File: src/rtl/mips_lite_pkg.sv
// Shared constants and types for the MIPS-Lite fetch stage.
package mips_lite_pkg;

   localparam logic [5:0]  OPC_HALT   = 6'h11;
   localparam logic [31:0] WORD_BYTES = 32'd4;

   typedef enum logic [1:0] {
      ST_IDLE   = 2'd0,
      ST_RUN    = 2'd1,
      ST_HALTED = 2'd2
   } fetch_state_e;

   typedef struct packed {
      logic        valid;
      logic [31:0] instr;
      logic [31:0] pc;
      logic [31:0] pc4;
   } if_id_t;

   function automatic logic is_halt(input logic [5:0] opcode);
      return opcode == OPC_HALT;
   endfunction

endpackage

File: src/rtl/mips_lite_fetch_buf.sv
// One-entry holding buffer for an instruction response that arrives while decode is stalled.
module mips_lite_fetch_buf (
   input  logic        clk,
   input  logic        rst,
   input  logic        load,
   input  logic        drain,
   input  logic        clear,
   input  logic [31:0] load_instr,
   input  logic [31:0] load_pc,
   output logic        valid,
   output logic [31:0] instr,
   output logic [31:0] pc
);

   always_ff @(posedge clk or posedge rst) begin
      if (rst) begin
         valid <= 1'b0;
         instr <= '0;
         pc    <= '0;
      end else if (clear) begin
         valid <= 1'b0;
      end else if (load) begin
         valid <= 1'b1;
         instr <= load_instr;
         pc    <= load_pc;
      end else if (drain) begin
         valid <= 1'b0;
      end
   end

endmodule

File: src/rtl/mips_lite_fetch_stage.sv
// MIPS-Lite instruction fetch: PC, 1-cycle imem request tracking, IF/ID register, HALT stop.
// Defining MIPS_LITE_FETCH_CNT_EN adds the fetch_count port and counter.
//
// state      | meaning
// ST_IDLE    | first cycle after reset release, no request issued
// ST_RUN     | fetching, one request per unstalled cycle
// ST_HALTED  | HALT reached IF/ID; no more requests until reset
module mips_lite_fetch_stage
   import mips_lite_pkg::*;
#(
   parameter logic [31:0] RESET_PC = 32'h0000_0000
) (
   input  logic        clk,
   input  logic        reset,
   input  logic        stall,
   input  logic        redirect,
   input  logic [31:0] redirect_pc,
   output logic        imem_req,
   output logic [31:0] imem_addr,
   input  logic [31:0] imem_rdata,
   output logic        if_id_valid,
   output logic [31:0] if_id_instr,
   output logic [31:0] if_id_pc,
   output logic [31:0] if_id_pc4,
   output logic        halted
`ifdef MIPS_LITE_FETCH_CNT_EN
   ,
   output logic [31:0] fetch_count
`endif
);

   fetch_state_e state;
   if_id_t       if_id;
   logic [31:0]  pc;
   logic [31:0]  resp_pc;
   logic         inflight;
   logic         kill;

   logic         buf_valid;
   logic [31:0]  buf_instr;
   logic [31:0]  buf_pc;

   logic         redirect_eff;
   logic [31:0]  redirect_tgt;
   logic         req_fire;
   logic         resp_live;
   logic         load_resp;
   logic         load_buf;
   logic         load_if_id;
   logic [31:0]  load_instr;
   logic [31:0]  load_pc;

   // Redirects only matter while fetching; a halted stage waits for reset.
   assign redirect_eff = redirect && (state != ST_HALTED);
   assign redirect_tgt = redirect_pc & ~(WORD_BYTES - 32'd1);

   assign req_fire   = (state == ST_RUN) && !stall && !buf_valid;
   assign resp_live  = inflight && !kill && (state == ST_RUN) && !redirect_eff;
   assign load_resp  = resp_live && !stall;
   assign load_buf   = buf_valid && !stall && !redirect_eff;
   assign load_if_id = load_resp || load_buf;
   assign load_instr = load_buf ? buf_instr : imem_rdata;
   assign load_pc    = load_buf ? buf_pc : resp_pc;

   assign imem_req    = req_fire;
   assign imem_addr   = pc;
   assign if_id_valid = if_id.valid;
   assign if_id_instr = if_id.instr;
   assign if_id_pc    = if_id.pc;
   assign if_id_pc4   = if_id.pc4;

   mips_lite_fetch_buf u_buf (
      .clk        (clk),
      .rst        (reset),
      .load       (resp_live && stall),
      .drain      (load_buf),
      .clear      (redirect_eff),
      .load_instr (imem_rdata),
      .load_pc    (resp_pc),
      .valid      (buf_valid),
      .instr      (buf_instr),
      .pc         (buf_pc)
   );

   always_ff @(posedge clk or posedge reset) begin
      if (reset) begin
         state    <= ST_IDLE;
         pc       <= RESET_PC;
         resp_pc  <= RESET_PC;
         inflight <= 1'b0;
         kill     <= 1'b0;
         halted   <= 1'b0;
         if_id    <= '0;
      end else begin
         inflight <= req_fire;
         // A request issued in the redirect cycle targets the old path.
         kill     <= req_fire && redirect_eff;
         if (req_fire)
            resp_pc <= pc;

         if (redirect_eff)
            pc <= redirect_tgt;
         else if (req_fire)
            pc <= pc + WORD_BYTES;

         if (redirect_eff) begin
            if_id.valid <= 1'b0;
         end else if (load_if_id) begin
            if_id.valid <= 1'b1;
            if_id.instr <= load_instr;
            if_id.pc    <= load_pc;
            if_id.pc4   <= load_pc + WORD_BYTES;
         end else if (!stall) begin
            if_id.valid <= 1'b0;
         end

         unique case (state)
            ST_IDLE: state <= ST_RUN;
            ST_RUN: begin
               if (load_if_id && is_halt(load_instr[31:26])) begin
                  state  <= ST_HALTED;
                  halted <= 1'b1;
               end
            end
            ST_HALTED: state <= ST_HALTED;
            default:   state <= ST_IDLE;
         endcase
      end
   end

`ifdef MIPS_LITE_FETCH_CNT_EN
   always_ff @(posedge clk or posedge reset) begin
      if (reset)
         fetch_count <= '0;
      else if (load_if_id)
         fetch_count <= fetch_count + 32'd1;
   end
`endif

endmodule

File: config.mk
export PLATFORM = ihp-sg13g2
export DESIGN_NAME = mips_lite_fetch_stage
export DESIGN_NICKNAME = d
export VERILOG_FILES = /design/src/rtl/mips_lite_pkg.sv /design/src/rtl/mips_lite_fetch_buf.sv /design/src/rtl/mips_lite_fetch_stage.sv
export SDC_FILE = /design/constraint.sdc
export NUM_CORES = 1
export LEC_CHECK = 0
export ABC_AREA = 1
export BUFFER_PORTS_ARGS = -buffer_cell sg13g2_buf_2
export CAP_MARGIN = 20
export CORE_ASPECT_RATIO = 0.8
export CORE_MARGIN = 24
export CORE_UTILIZATION = 35
export CTS_BUF_LIST = sg13g2_buf_2
export DETAILED_ROUTE_END_ITERATION = 12
export PLACE_DENSITY = 0.57
export SYNTH_ARGS = -nofsm -noshare
export SYNTH_HDL_FRONTEND = slang
export SYNTH_SLANG_ARGS = --single-unit
File: constraint.sdc
create_clock -name clk -period 5.45 [get_ports clk]
set_clock_uncertainty 0.15 [all_clocks]
set_input_delay 0.545 -clock clk [delete_from_list [all_inputs] [get_ports clk]]
set_output_delay 0.545 -clock clk [all_outputs]
set_load 0.1 [all_outputs]
* Word level (Yosys, flattened, before mapping)
Index checks and enable logic that the tools add are counted.
** Word-level totals
- Flip-flop bits (word level) :: 231
- Input bits :: 68
** Operators by class
- Bitwise logic cells :: 1
- Equality and inequality tests :: 6
- Mux-type cells :: 12
- $add $sub $neg :: 2
- Reductions and logical operators :: 23
** Operator list (count)
- 32-bit two-way mux :: 4
- 32-bit by 3-bit adder with 32-bit output (second input constant) :: 2
- 1-bit logical AND :: 12
- 6-bit by 5-bit equality test with 1-bit output (second input constant) :: 1
- 1-bit two-way mux :: 6
- 2-bit case mux with 3 select lines :: 1
- 2-bit AND reduction :: 3
- 1-bit logical NOT :: 4
- 3-bit by 1-bit != test with 1-bit output (second input constant) :: 1
- 3-bit nonzero test :: 1
- 2-bit by 1-bit equality test with 1-bit output (second input constant) :: 1
- 2-bit equality test (second input constant) :: 1
- 2-bit logical NOT :: 1
- 2-bit two-way mux :: 1
- 2-bit by 1-bit != test with 1-bit output (second input constant) :: 1
- 2-bit != test (second input constant) :: 1
- 2-bit nonzero test :: 1
- 1-bit logical OR :: 1
- 1-bit NOT :: 1

* Longest topological paths before layout
Gate-level depths: netlist of run 1.
- Depth in word-level cells :: 9
- Depth in mapped cells :: 24
- Gate-level depth less buffers :: 24

* Cells and area by module
A second synthesis of run 1 with hierarchy kept.
** Second synthesis, totals
- Cell total of the unflattened synthesis :: 1185
- Area, all modules :: 19225.9 µm²
** By module, submodules not included
- mips_lite_fetch_stage :: sequential area each 7838.2 µm², area each 14165.5 µm², cells an instance 901, instances 1
- mips_lite_fetch_buf :: sequential area each 3184.3 µm², area each 5060.4 µm², cells an instance 284, instances 1

* Least setup slack after synthesis of run 1
OpenSTA, ideal clock, no wires.
- Path kind :: reg-to-reg
- From :: register pc[2], in the netlist imem_addr[2]
- To :: register pc[31], in the netlist imem_addr[31]
- Period minus slack after synthesis :: 2.889 ns
- Library setup time :: 0.121 ns
- Stages on the path, launching flop included :: 25
- Buffers on the path :: 0
- Setup slack :: 2.561 ns
- Required time :: 5.179 ns
- Arrival :: 2.618 ns
- Cell sequence :: dfrbpq_1 > nand2_2 > nor2_2 > nand2_2 > nor2_2 > nand2_2 > nor2_2 > nand2_2 > nor2_2 > nand2_2 > nor2_2 > nand2_2 > nor2_2 > nand2_2 > nor2_2 > nand3_1 > nor3_2 > nand4_1 > nor2_2 > nand2_2 > nor2b_2 > nand2_2 > nand2_2 > nand3_1 > nand2_1
** On the way
- Longest elaborated chain between the ends :: 3
** Ends and longest elaborated chain
- start: declaration :: RTL line mips_lite_fetch_stage.sv:34 : logic [31:0] pc;
- start signal: assignment :: RTL line mips_lite_fetch_stage.sv:102 : pc <= redirect_tgt;
- start signal: assignment :: RTL line mips_lite_fetch_stage.sv:104 : pc <= pc + WORD_BYTES;
- 32-bit by 3-bit adder with 32-bit output :: RTL line mips_lite_fetch_stage.sv:104
- 32-bit two-way mux :: RTL line mips_lite_fetch_stage.sv:103 : else if (req_fire)
- 32-bit two-way mux :: RTL line mips_lite_fetch_stage.sv:101 : if (redirect_eff)
Every way passes these cells. The select of a mux whose other input is x is not followed.
A chain may end at the register's enable or synchronous reset.

* Final worst setup path of run 1
- From :: register state[0]
- To :: register if_id, in the netlist if_id_pc4[29]
** On the way
- Longest elaborated chain between the ends :: 7
- Elaborated cells on any way between the ends :: 13
** Ends and longest elaborated chain
- start: declaration :: RTL line mips_lite_fetch_stage.sv:32 : fetch_state_e state;
- start signal: assignment :: RTL line mips_lite_fetch_stage.sv:87 : state <= ST_IDLE;
- start signal: assignment :: RTL line mips_lite_fetch_stage.sv:118 : ST_IDLE: state <= ST_RUN;
- start signal: assignment :: RTL line mips_lite_fetch_stage.sv:121 : state <= ST_HALTED;
- parallel branches: the longest is 7 deep, another holds 32-bit by 3-bit adder with 32-bit output
- end: declaration :: RTL line mips_lite_fetch_stage.sv:33 : if_id_t if_id;
Several ways; the timed one is not identified.

==> results of run 1 <==
==> kinds of logic after synthesis <==
logic type      count (synthesis)  share of synthesized area (%)
compound gates                321                           16.4
xor+xnor                       19                           1.50
buf+inv                       234                           7.80
flops                         221                           58.8
mux                             3                          0.296
other cells                     1                         0.0394
simple gates                  347                           15.2
==> area by class of cell <==
cell class              instances  share of cell area, %
repair buffers                311                   12.2
flip-flops and latches        221                   50.8
clock inverters                38                   1.06
inverters                     162                   4.15
multi-input cells             690                   28.8
tie cells                       6                  0.204
clock buffers                  65                   2.77
==> metal layers <==
metal   vias to the layer above  wire, um  GRT usage (%)
Metal2                     3662     20500           15.1
Metal1                     4526         -              -
Metal4                        0       118              0
Metal5                        -         0              0
Metal3                       31     19900           12.2
==> worst min-delay path, stage by stage <==
cell,delay (ns)
buf_2,0.06
inv_1,0.03
o21ai_1,0.05
==> sequential cells by signal, summed over array words and instances (netlist names) <==
name         count
inflight         1
state            2
imem_addr       30
if_id_instr     32
halted           1
u_buf.pc        30
if_id_pc        30
if_id_pc4       30
u_buf.valid      1
resp_pc         30
kill             1
u_buf.instr     32
if_id_valid      1
==> synth_stat cells (2+ instances only) <==
cell / n / area share, %
buf_2: 4 / 0.20
nor2_1: 83 / 3.3
nor3_1: 6 / 0.30
nor3_2: 6 / 0.53
inv_1: 161 / 4.8
xnor2_1: 17 / 1.3
a21oi_1: 70 / 3.4
nand2_2: 10 / 0.59
nand2_1: 171 / 6.7
a22oi_1: 27 / 1.6
nand3_1: 36 / 1.8
buf_4: 3 / 0.24
a21o_1: 15 / 1.0
nor2b_1: 4 / 0.20
nor2_2: 8 / 0.47
nand4_1: 9 / 0.53
buf_1: 65 / 2.6
dfrbpq_1: 221 / 59
mux2_1: 3 / 0.30
o21ai_1: 208 / 10
nand2b_1: 9 / 0.44
xor2_1: 2 / 0.16
==> cells in the final DEF (no fill, tap or decap) <==
master,netlist,final
a21o_1,15,15
a21oi_1,70,70
a221oi_1,1,1
a22oi_1,27,27
and2_1,1,1
buf_1,65,121
buf_2,4,255
dfrbpq_1,221,221
inv_1,161,192
inv_2,1,6
inv_4,0,2
mux2_1,3,3
nand2_1,171,171
nand2_2,10,10
nand2b_1,9,9
nand3_1,36,36
nand3b_1,1,1
nand4_1,9,9
nor2_1,83,83
nor2_2,8,8
nor2b_1,4,4
nor2b_2,1,1
nor3_1,6,6
nor3_2,6,6
o21ai_1,208,208
or2_1,1,1
or4_1,1,1
tielo,1,6
xnor2_1,17,17
xor2_1,2,2
==> how the worst min path moves through the flow <==
| stage | from | end | slack (ns) | cells past startpoint |
|---|---|---|---|---|
| after floorplan | state[1] | state[0] | 0.11 | 1 |
| final | redirect_pc[2] | imem_addr[2] | 0.13 | 3 |
| after global placement | state[1] | state[0] | 0.11 | 1 |
| after global routing | redirect_pc[2] | imem_addr[2] | 0.03 | 3 |
| after CTS | redirect_pc[2] | imem_addr[2] | 0.1 | 3 |
| after detailed placement | state[1] | state[0] | 0.12 | 1 |
==> through the flow <==
stage / instances / util [%]
global route: 1493 / 41.5
detailed placement: 1390 / 39.9
floorplan: 1151 / -
global placement: 1390 / 39.9
CTS: 1493 / 41.5
finish: 1493 / 41.5
==> power groups by stage <==
| stage | combinational, uW | clock (uW) | sequential (uW) |
|---|---|---|---|
| after detailed placement | 1260 | 0 | 2760 |
| after global placement | 1250 | 0 | 2750 |
| final | 1240 | 678 | 2720 |
| after floorplan | 289 | 0 | 3440 |
| after CTS | 1260 | 686 | 2730 |
| after global routing | 1330 | 769 | 2750 |
==> metrics.md, run 1 <==
| Metric | Value |
|---|---|
| Post-CTS Setup Bufs | `0` |
| Post-CTS resize count | `0` |
| Number of global-route vias before repair | `between 8000 and 9000` |
| Crit-path cells | `inv_2, nand2_1, nand2_1, nand3_1, buf_1, buf_1, nor2_1, a21oi_1, nand4_1, nor3_2, nand4_1, nor3_2, nand4_1, nor3_2, nand3_1, nand2_1, nand3_1, nand2_1` |
| Crit path to | `if_id_pc4[29]` |
| Peak supply drop | `1.86 mV` |
| First-pass GRT wire length | `61.0 mm` |
| CP most frequent cell | `nand2_1` |
| Final setup fails | `0` |
| Port Buffer Count | `190` |
| I/O pin count | `199` |
| Number of distinct library cells after synthesis | `30` |
| Reg-to-reg endpoint | `if_id_pc4[29]` |
| Cell Rows | `53` |
| Post-detailed-route wirelength per cell | `27.1 um` |
| CP max stage cell | `nand4_1` |
| Worst r2r path cells | `18` |
| Status | `finished, final reports clean` |
| Place WS | `between 1.5 and 2 ns` |
| Vias | `8219` |
| R2r setup slk | `around 2.2 ns` |
| Post-route minimum period | `~3.3 ns` |
| Sequential Power Share | `58.6%` |
| Pwr/cell area | `218 nW/um^2` |
| Seq/Total Area, Yosys | `58.8%` |
| Detail Route Antenna Nets | `0` |
| Synthesized flop and latch total | `221` |
| Critical path capture point type | `register` |
| Drt total wl | `40.5 mm` |
| Avg Inst Size Synth | `16.1 um^2` |
| Buf/Inv on CP | `3` |
| Final period utilization | `between 60% and 70%` |
| Die X-Extent | `304 um` |
| Post-Synthesis Cells | `1146` |
| Final nets | `1524` |
| Fmax | `304 MHz` |
| Net Sw Frac | `about 33%` |
| Nature of the critical path startpoint | `register` |
| Worst-path clk slew | `~0.060 ns` |
| RSZ-0062 raised after global routing | `no` |
| Hold slack | `0.128 ns` |
| YS warnings | `1` |
| Reg-to-reg critical path startpoint | `state[0]` |
| Core ar. | `51400 um^2` |
| Final Max Tran Viols | `0` |
| Initial Utilization | `35.9%` |
| DRT Pass-1 Iters | `4` |
| Worst rel slew slack | `82.0%` |
| Die height | `253 um` |
| Overflow left after global routing | `0` |
| Hold Crit Class | `in -> reg` |
| GPL Wtd Cong | `roughly 0.52` |
| FILL cells | `~3300` |
| P_sw | `between 1500 and 2000 uW` |
| Leak Pwr | `slightly below 2 uW` |
| Synthesis-to-layout area growth | `15.8%` |
| TritonCTS clock tree | `built` |
| Drt drc | `0` |
| Tapcell Cnt | `0` |
| Share of layout cells above drive strength 1 | `19.3%` |
| Post-DP HPWL | `about 32 mm` |
| GRT Util Overall | `6.75%` |
| Die area | `77100 um^2` |
| Final Power | `4650 uW` |
| Worst Tran Pin Value | `approximately 0.45 ns` |
| Synthesized area | `18400 um^2` |
| Vias per cell | `5.51` |
| Crit Path Category | `reg -> reg` |
| DP Area | `20500 um^2` |
| Crit path max-delay family | `simple AND/OR/NAND/NOR gates` |
| CTS H-tree depth | `3` |
| Worst skew pair latency | `0.45 ns` |
| Req. time, crit path | `5.64 ns` |
| Combinational Power Share | `a little over a quarter` |
| Setup TNS | `0 ns` |
| Initial detailed-routing violation count | `slightly above 300` |
| Multi-input logic area | `6140 um^2` |
| Clk pwr share | `14.6%` |
| # diodes | `0` |
| Final WS setup | `2.16 ns` |
| Worst setup path startpoint | `state[0]` |
| # clock sinks | `221` |
| Max-Cap Viols | `0` |
| Hold_buf cts | `0` |
| Initial antenna violation count | `0` |
| Worst path max stage delay | `around 0.3 ns` |
| Worst-case clock buffer depth | `3` |
| Cell Int Power | `3110 uW` |
| Register Area | `~11000 um^2` |
| Synth Flop Type | `dfrbpq_1` |
| Max-fanout violation count | `0` |
| Crit-path max FO | `8` |
| Largest net degree at the start of global routing | `9` |
| Critical path arrival | `3.47 ns` |
| Clock root cell | `buf_2` |
| Total CTS buffers | `64` |
| Final hold vios | `0` |
| WP depth | `18` |
| Post-route cell area | `21300 um^2` |
(Power assumes the default switching activity.)
==> run 2: changes to the inputs <==
clock period = 3.37 ns   (was 5.45 ns; I/O delays follow)
==> run 2 against run 1 <==
  * Hold slack better by 0.012 ns
  * Highest routed layer unchanged
  * Utilization grew 2.2 points
  * Clock power increased by 61%
  * Critical path depth is the same
  * Setup slack lost 1.7 ns
  * Power is 63% higher
  * Global-route usage is 0.085 points higher
  * Largest cell class unchanged
  * Clock-buffer cell count is the same
  * Sequential power up 62%
  * Die area did not move
==> metrics.md, run 2 (synthesis results as in run 1) <==
| Metric | Value |
|---|---|
| Status | `finished, final reports clean (unchanged)` |
| I/O pin count | `199 (unchanged)` |
| Max-Cap Viols | `0 (unchanged)` |
| Core ar. | `51400 um^2 (unchanged)` |
| Cell Rows | `53 (unchanged)` |
| Final nets | `1593 (was 1524)` |
| Number of global-route vias before repair | `9232 (was 8832)` |
| Crit path to | `if_id_pc4[30] (was if_id_pc4[29])` |
| Worst-case clock buffer depth | `3 (unchanged)` |
| CP max stage cell | `dlygate4sd3_1 (was nand4_1)` |
| Reg-to-reg endpoint | `if_id_pc4[30] (was if_id_pc4[29])` |
| Vias per cell | `5.42 (was 5.51)` |
| Die area | `77100 um^2 (unchanged)` |
| Leak Pwr | `1.91 uW (was 1.95 uW)` |
| DRT Pass-1 Iters | `4 (unchanged)` |
| Die X-Extent | `304 um (unchanged)` |
| Worst rel slew slack | `80.9% (was 82.0%)` |
| Critical path capture point type | `register (unchanged)` |
| Post-route minimum period | `2.95 ns` |
| Post-CTS resize count | `0 (unchanged)` |
| Critical path arrival | `3.12 ns (was 3.47 ns)` |
| Post-DP HPWL | `32.2 mm (was 32.1 mm)` |
| Final hold vios | `0 (unchanged)` |
| Setup TNS | `0 ns (unchanged)` |
| Pwr/cell area | `337 nW/um^2 (was 218 nW/um^2)` |
| Hold Crit Class | `reg -> reg (was in -> reg)` |
| WP depth | `18 (unchanged)` |
| Final setup fails | `0 (unchanged)` |
| FILL cells | `3212 (was 3278)` |
| Fmax | `between 300 and 400 MHz` |
| Largest net degree at the start of global routing | `9 (unchanged)` |
| Share of layout cells above drive strength 1 | `18.7% (was 19.3%)` |
| GRT Util Overall | `6.84% (was 6.75%)` |
| Overflow left after global routing | `0 (unchanged)` |
| Final Power | `7550 uW (was 4650 uW)` |
| Multi-input logic area | `6140 um^2 (unchanged)` |
| Drt total wl | `40.7 mm (was 40.5 mm)` |
| Drt drc | `0 (unchanged)` |
| Tapcell Cnt | `0 (unchanged)` |
| Port Buffer Count | `190 (unchanged)` |
| Crit-path max FO | `8 (unchanged)` |
| TritonCTS clock tree | `built (unchanged)` |
| Clock root cell | `buf_2 (unchanged)` |
| Worst-path clk slew | `0.06 ns (about the same)` |
| Register Area | `10800 um^2 (unchanged)` |
| Commonest non-fill, non-tap cells in the layout | `260 x buf_2, 221 x dfrbpq_1, 208 x o21ai_1 (was 255 x buf_2, 221 x dfrbpq_1, 208 x o21ai_1)` |
| Initial antenna violation count | `0 (unchanged)` |
| Final period utilization | `87.4%` |
| Die height | `253 um (unchanged)` |
| # clock sinks | `221 (unchanged)` |
| Post-detailed-route wirelength per cell | `26.1 um (was 27.1 um)` |
| Crit path max-delay family | `simple AND/OR/NAND/NOR gates (unchanged)` |
| Req. time, crit path | `3.54 ns (was 5.64 ns)` |
| Worst setup path startpoint | `stall (was state[0])` |
| Final Max Tran Viols | `0 (unchanged)` |
| Worst r2r path cells | `19 (was 18)` |
| First-pass GRT wire length | `62.2 mm (was 61.0 mm)` |
| Total CTS buffers | `62 (was 64)` |
| CTS H-tree depth | `3 (unchanged)` |
| R2r setup slk | `0.46 ns (was 2.16 ns)` |
| RSZ-0062 raised after global routing | `no (unchanged)` |
| Nature of the critical path startpoint | `input port (was register)` |
| Peak supply drop | `8.91 mV (was 1.86 mV)` |
| Crit Path Category | `in -> reg (was reg -> reg)` |
| Detail Route Antenna Nets | `0 (unchanged)` |
| Vias | `8482 (was 8219)` |
| GPL Wtd Cong | `0.526 (was 0.524)` |
| Commonest non-fill, non-tap cell in the layout | `buf_2 (unchanged)` |
| Crit-path cells | `dlygate4sd3_1, buf_2, inv_1, nand3_1, buf_1, nand2_1, o21ai_1, nor3_2, nand4_1, nor3_2, nand4_1, nor3_2, nand4_1, nor3_2, nand4_1, nand2_1, nand2_1, nand2_1 (was inv_2, nand2_1, nand2_1, nand3_1, buf_1, buf_1, nor2_1, a21oi_1, nand4_1, nor3_2, nand4_1, nor3_2, nand4_1, nor3_2, nand3_1, nand2_1, nand3_1, nand2_1)` |
| Initial detailed-routing violation count | `418 (was 310)` |
| Worst Hold Depth | `1 (was 3)` |
| # diodes | `0 (unchanged)` |
| Reg-to-reg critical path startpoint | `state[0] (unchanged)` |
| Buf/Inv on CP | `4 (was 3)` |
| Initial Utilization | `35.9% (unchanged)` |
| Worst Tran Pin Value | `0.478 ns (was 0.452 ns)` |
| Max-fanout violation count | `0 (unchanged)` |
| Worst skew pair latency | `0.46 ns (was 0.45 ns)` |
| Worst path max stage delay | `0.38 ns (was 0.30 ns)` |
| Synthesis-to-layout area growth | `21.8% (was 15.8%)` |
run 2: cell count changes in the layout (fill, tap and decap cells not counted), sizes merged:
| cell | change |
|---|---|
| dlygate4sd3 | +66 |
| buf | +5 |
run 2: per-stage QoR:
stage	setup slack (ns)	hold WS [ns]	std cells	utilization (%)	instance area, um^2
after floorplan	0.481	0.106	1151	-	18500
after global placement	0.334	0.113	1395	40.0	20500
after detailed placement	0.259	0.114	1395	40.0	20500
after CTS	0.413	0.0181	1562	43.6	22400
after global routing	0.00625	0.130	1564	43.7	22400
final	0.424	0.140	1564	43.7	22400
run 2: layout make-up:
class | count | share of cell area (%)
Timing Repair Buffer | 382 | 16.6
Multi-Input combinational cell | 690 | 27.4
Sequential cell | 221 | 48.3
Tie cell | 6 | 0.194
Clock buffer | 65 | 2.63
Inverter | 162 | 3.95
Clock inverter | 38 | 0.979
run 2: timing repair:
item	in CTS	in global routing
setup buffers	0	0
endpoints found under the hold margin	67	4
hold buffers	64	2
run 2: worst register-to-register path, stage delays in order, from the launching register on:
cell and delay [ns]:
dfrbpq_1 0.19, inv_2 0.04, nand2_1 0.05, nand2_1 0.12, nand3_1 0.07, buf_1 0.16
nand2_1 0.08, nand2_1 0.07, nand2_1 0.13, nor3_2 0.14, nand4_1 0.28, nor3_2 0.14
nand4_1 0.21, nor3_2 0.15, nand4_1 0.27, nor3_2 0.25, nand4_1 0.17, nand2_1 0.06
nand2_1 0.06, nand2_1 0.03
run 2: how the worst min path moves through the flow:
stage          slack, ns             to     start
6_report            0.14       state[0]  state[1]
5_1_grt             0.13           kill  redirect
4_1_cts             0.02  imem_addr[14]     reset
3_5_place_dp        0.11       state[0]  state[1]
3_3_place_gp        0.11       state[0]  state[1]
2_1_floorplan       0.11       state[0]  state[1]
run 2: where the power goes:
group          switching (uW)  internal [uW]
Clock                     673            414
Sequential                195           4200
Combinational            1610            456
run 2: routing by layer:
metal / routed length (um) / vias to the layer above / GRT usage [%]
Metal3: 19700 / 54 / 12.2
Metal5: 0 / - / 0
Metal1: - / 4674 / -
Metal2: 20800 / 3754 / 15.4
Metal4: 228 / 0 / 0
==> run 3: changes to the inputs <==
clock period = 3.4 ns   (was 3.37 ns; I/O delays follow)
==> run 3 against run 2 <==
  * Setup slack better by 0.069 ns
  * Register-to-register slack improved by 0.04 ns
  * Design area is essentially flat
  * Wire length grew 1.4%
  * Via count rose by 1.6%
  * Power decreased by 0.86%
  * Critical path depth up 1
  * Clock power barely moved
  * Sequential power decreased by 0.9%
  * Combinational power about the same
  * Utilization is essentially flat
  * Critical path type unchanged
  * Highest routed layer unchanged
==> metrics.md, run 3 (synthesis results as in run 1) <==
| Metric | Value |
|---|---|
| Status | `finished, final reports clean (unchanged)` |
| Critical path arrival | `3.09 ns (was 3.12 ns)` |
| Port Buffer Count | `190 (unchanged)` |
| Crit-path max FO | `8 (unchanged)` |
| Worst rel slew slack | `88.0% (was 80.9%)` |
| CTS H-tree depth | `3 (unchanged)` |
| Hold_buf cts | `64 (unchanged)` |
| Worst-case clock buffer depth | `3 (unchanged)` |
| Core Util, Final | `43.7% (about the same)` |
| Critical path capture point type | `register (unchanged)` |
| Largest net degree at the start of global routing | `9 (unchanged)` |
| I/O pin count | `199 (unchanged)` |
| Drt total wl | `41.3 mm (was 40.7 mm)` |
| Nature of the critical path startpoint | `input port (unchanged)` |
| Worst skew pair latency | `0.47 ns (was 0.46 ns)` |
| Share of layout cells above drive strength 1 | `18.4% (was 18.7%)` |
| TritonCTS clock tree | `built (unchanged)` |
| DP Area | `20600 um^2 (was 20500 um^2)` |
| Peak supply drop | `6.15 mV (was 8.91 mV)` |
| Drt drc | `0 (unchanged)` |
| Setup TNS | `0 ns (unchanged)` |
| Total CTS buffers | `62 (unchanged)` |
| GRT Util Overall | `6.95% (was 6.84%)` |
| Hold Crit Class | `in -> reg (was reg -> reg)` |
| Core ar. | `51400 um^2 (unchanged)` |
| Post-detailed-route wirelength per cell | `26.4 um (was 26.1 um)` |
| RSZ-0062 raised after global routing | `no (unchanged)` |
| Final nets | `1597 (was 1593)` |
| Clock root cell | `buf_2 (unchanged)` |
| Vias per cell | `5.51 (was 5.42)` |
| Commonest non-fill, non-tap cells in the layout | `256 x buf_2, 221 x dfrbpq_1, 208 x o21ai_1 (was 260 x buf_2, 221 x dfrbpq_1, 208 x o21ai_1)` |
| Max-Cap Viols | `0 (unchanged)` |
| Initial Utilization | `35.9% (unchanged)` |
| Final period utilization | `between 80% and 90%` |
| Cell Rows | `53 (unchanged)` |
| Post-CTS resize count | `0 (unchanged)` |
| Final Max Tran Viols | `0 (unchanged)` |
| Worst Tran Pin Value | `0.301 ns (was 0.478 ns)` |
| Worst-path clk slew | `0.05 ns (was 0.06 ns)` |
| # clock sinks | `221 (unchanged)` |
| CP most frequent cell | `nand2_1` |
| # diodes | `0 (unchanged)` |
| Req. time, crit path | `3.58 ns (was 3.54 ns)` |
| DRT Pass-1 Iters | `5 (was 4)` |
| Worst path max stage delay | `0.36 ns (was 0.38 ns)` |
| Vias | `8616 (was 8482)` |
| Die height | `253 um (unchanged)` |
| Max-fanout violation count | `0 (unchanged)` |
| Fmax | `344 MHz` |
| First-pass GRT wire length | `63.1 mm (was 62.2 mm)` |
| Die area | `77100 um^2 (unchanged)` |
| Detail Route Antenna Nets | `0 (unchanged)` |
| Post-DP HPWL | `32.3 mm (was 32.2 mm)` |
| Post-CTS Setup Bufs | `0 (unchanged)` |
| Overflow left after global routing | `0 (unchanged)` |
| Crit Path Category | `in -> reg (unchanged)` |
| Tapcell Cnt | `0 (unchanged)` |
| GPL Wtd Cong | `0.525 (was 0.526)` |
| Synthesis-to-layout area growth | `21.7% (was 21.8%)` |
| Post-route minimum period | `2.91 ns` |
| Crit-path cells | `dlygate4sd3_1, buf_2, inv_1, nand3_1, buf_1, nand2_1, nand2_1, nand2_1, nor3_2, nand4_1, nor3_2, nand4_1, nor3_2, nand4_1, nor3_2, nand4_1, nand2_1, nand2_1, nand2_1 (was dlygate4sd3_1, buf_2, inv_1, nand3_1, buf_1, nand2_1, o21ai_1, nor3_2, nand4_1, nor3_2, nand4_1, nor3_2, nand4_1, nor3_2, nand4_1, nand2_1, nand2_1, nand2_1)` |
| Leak Pwr | `1.91 uW (about the same)` |
| CP max stage cell | `dlygate4sd3_1 (unchanged)` |
| Initial detailed-routing violation count | `384 (was 418)` |
| Commonest non-fill, non-tap cell in the layout | `buf_2 (unchanged)` |
| Final setup fails | `0 (unchanged)` |
| Post-route cell area | `22400 um^2 (about the same)` |
| Final hold vios | `0 (unchanged)` |
| Die X-Extent | `304 um (unchanged)` |
| Initial antenna violation count | `0 (unchanged)` |
| Number of global-route vias before repair | `9291 (was 9232)` |
| Pwr/cell area | `334 nW/um^2 (was 337 nW/um^2)` |
-- run 3: path summary, 6_finish.rpt --
check	start	end	slack (ns)	depth (start not counted)
min	redirect	imem_addr[30]	0.06	4
min reg2reg	halted	halted	0.14	1
min in group asynchronous	reset	imem_addr[13]	0.44	3
max	stall	if_id_pc4[30]	0.49	19
max reg2reg	state[0]	if_id_pc4[30]	0.50	19
max in group asynchronous	reset	u_buf.instr[4]	1.75	7
-- run 3: worst max-delay path, delay by kind of cell --
family	cells	cell delay, ns
buf+inv	4	0.67
simple gates	15	2.05
-- run 3: per-stage QoR --
step / setup WS, ns / total power (uW) / hold WS, ns / instances
6_report: 0.494 / 7490 / 0.0597 / 1563
5_1_grt: 0.178 / 7800 / 0.0213 / 1563
4_1_cts: 0.499 / 7530 / 0.0261 / 1562
3_5_place_dp: 0.351 / 6440 / 0.127 / 1400
3_3_place_gp: 0.370 / 6430 / 0.111 / 1400
2_1_floorplan: 0.511 / 5940 / 0.106 / 1151
-- run 3: cell type report --
class / count / area, um^2
clock buffer: 65 / 590
clock inverter: 33 / 189
fill: 3177 / 28900
inverter: 162 / 885
multi-input combinational: 690 / 6140
sequential: 221 / 10800
tie: 6 / 43.5
timing repair buffer: 386 / 3740
-- run 3: power by group --
part	internal, uW	switching, uW	total, uW
Sequential	4170	196	4360
Combinational	452	1600	2050
Clock	404	665	1070
-- run 3: metal layers --
layer / vias to the layer above / wire length (um) / global-route usage (%)
Metal1: 4661 / - / -
Metal2: 3860 / 20800 / 15.6
Metal3: 95 / 20100 / 12.4
Metal4: 0 / 435 / 0.0659
Metal5: - / 0 / 0
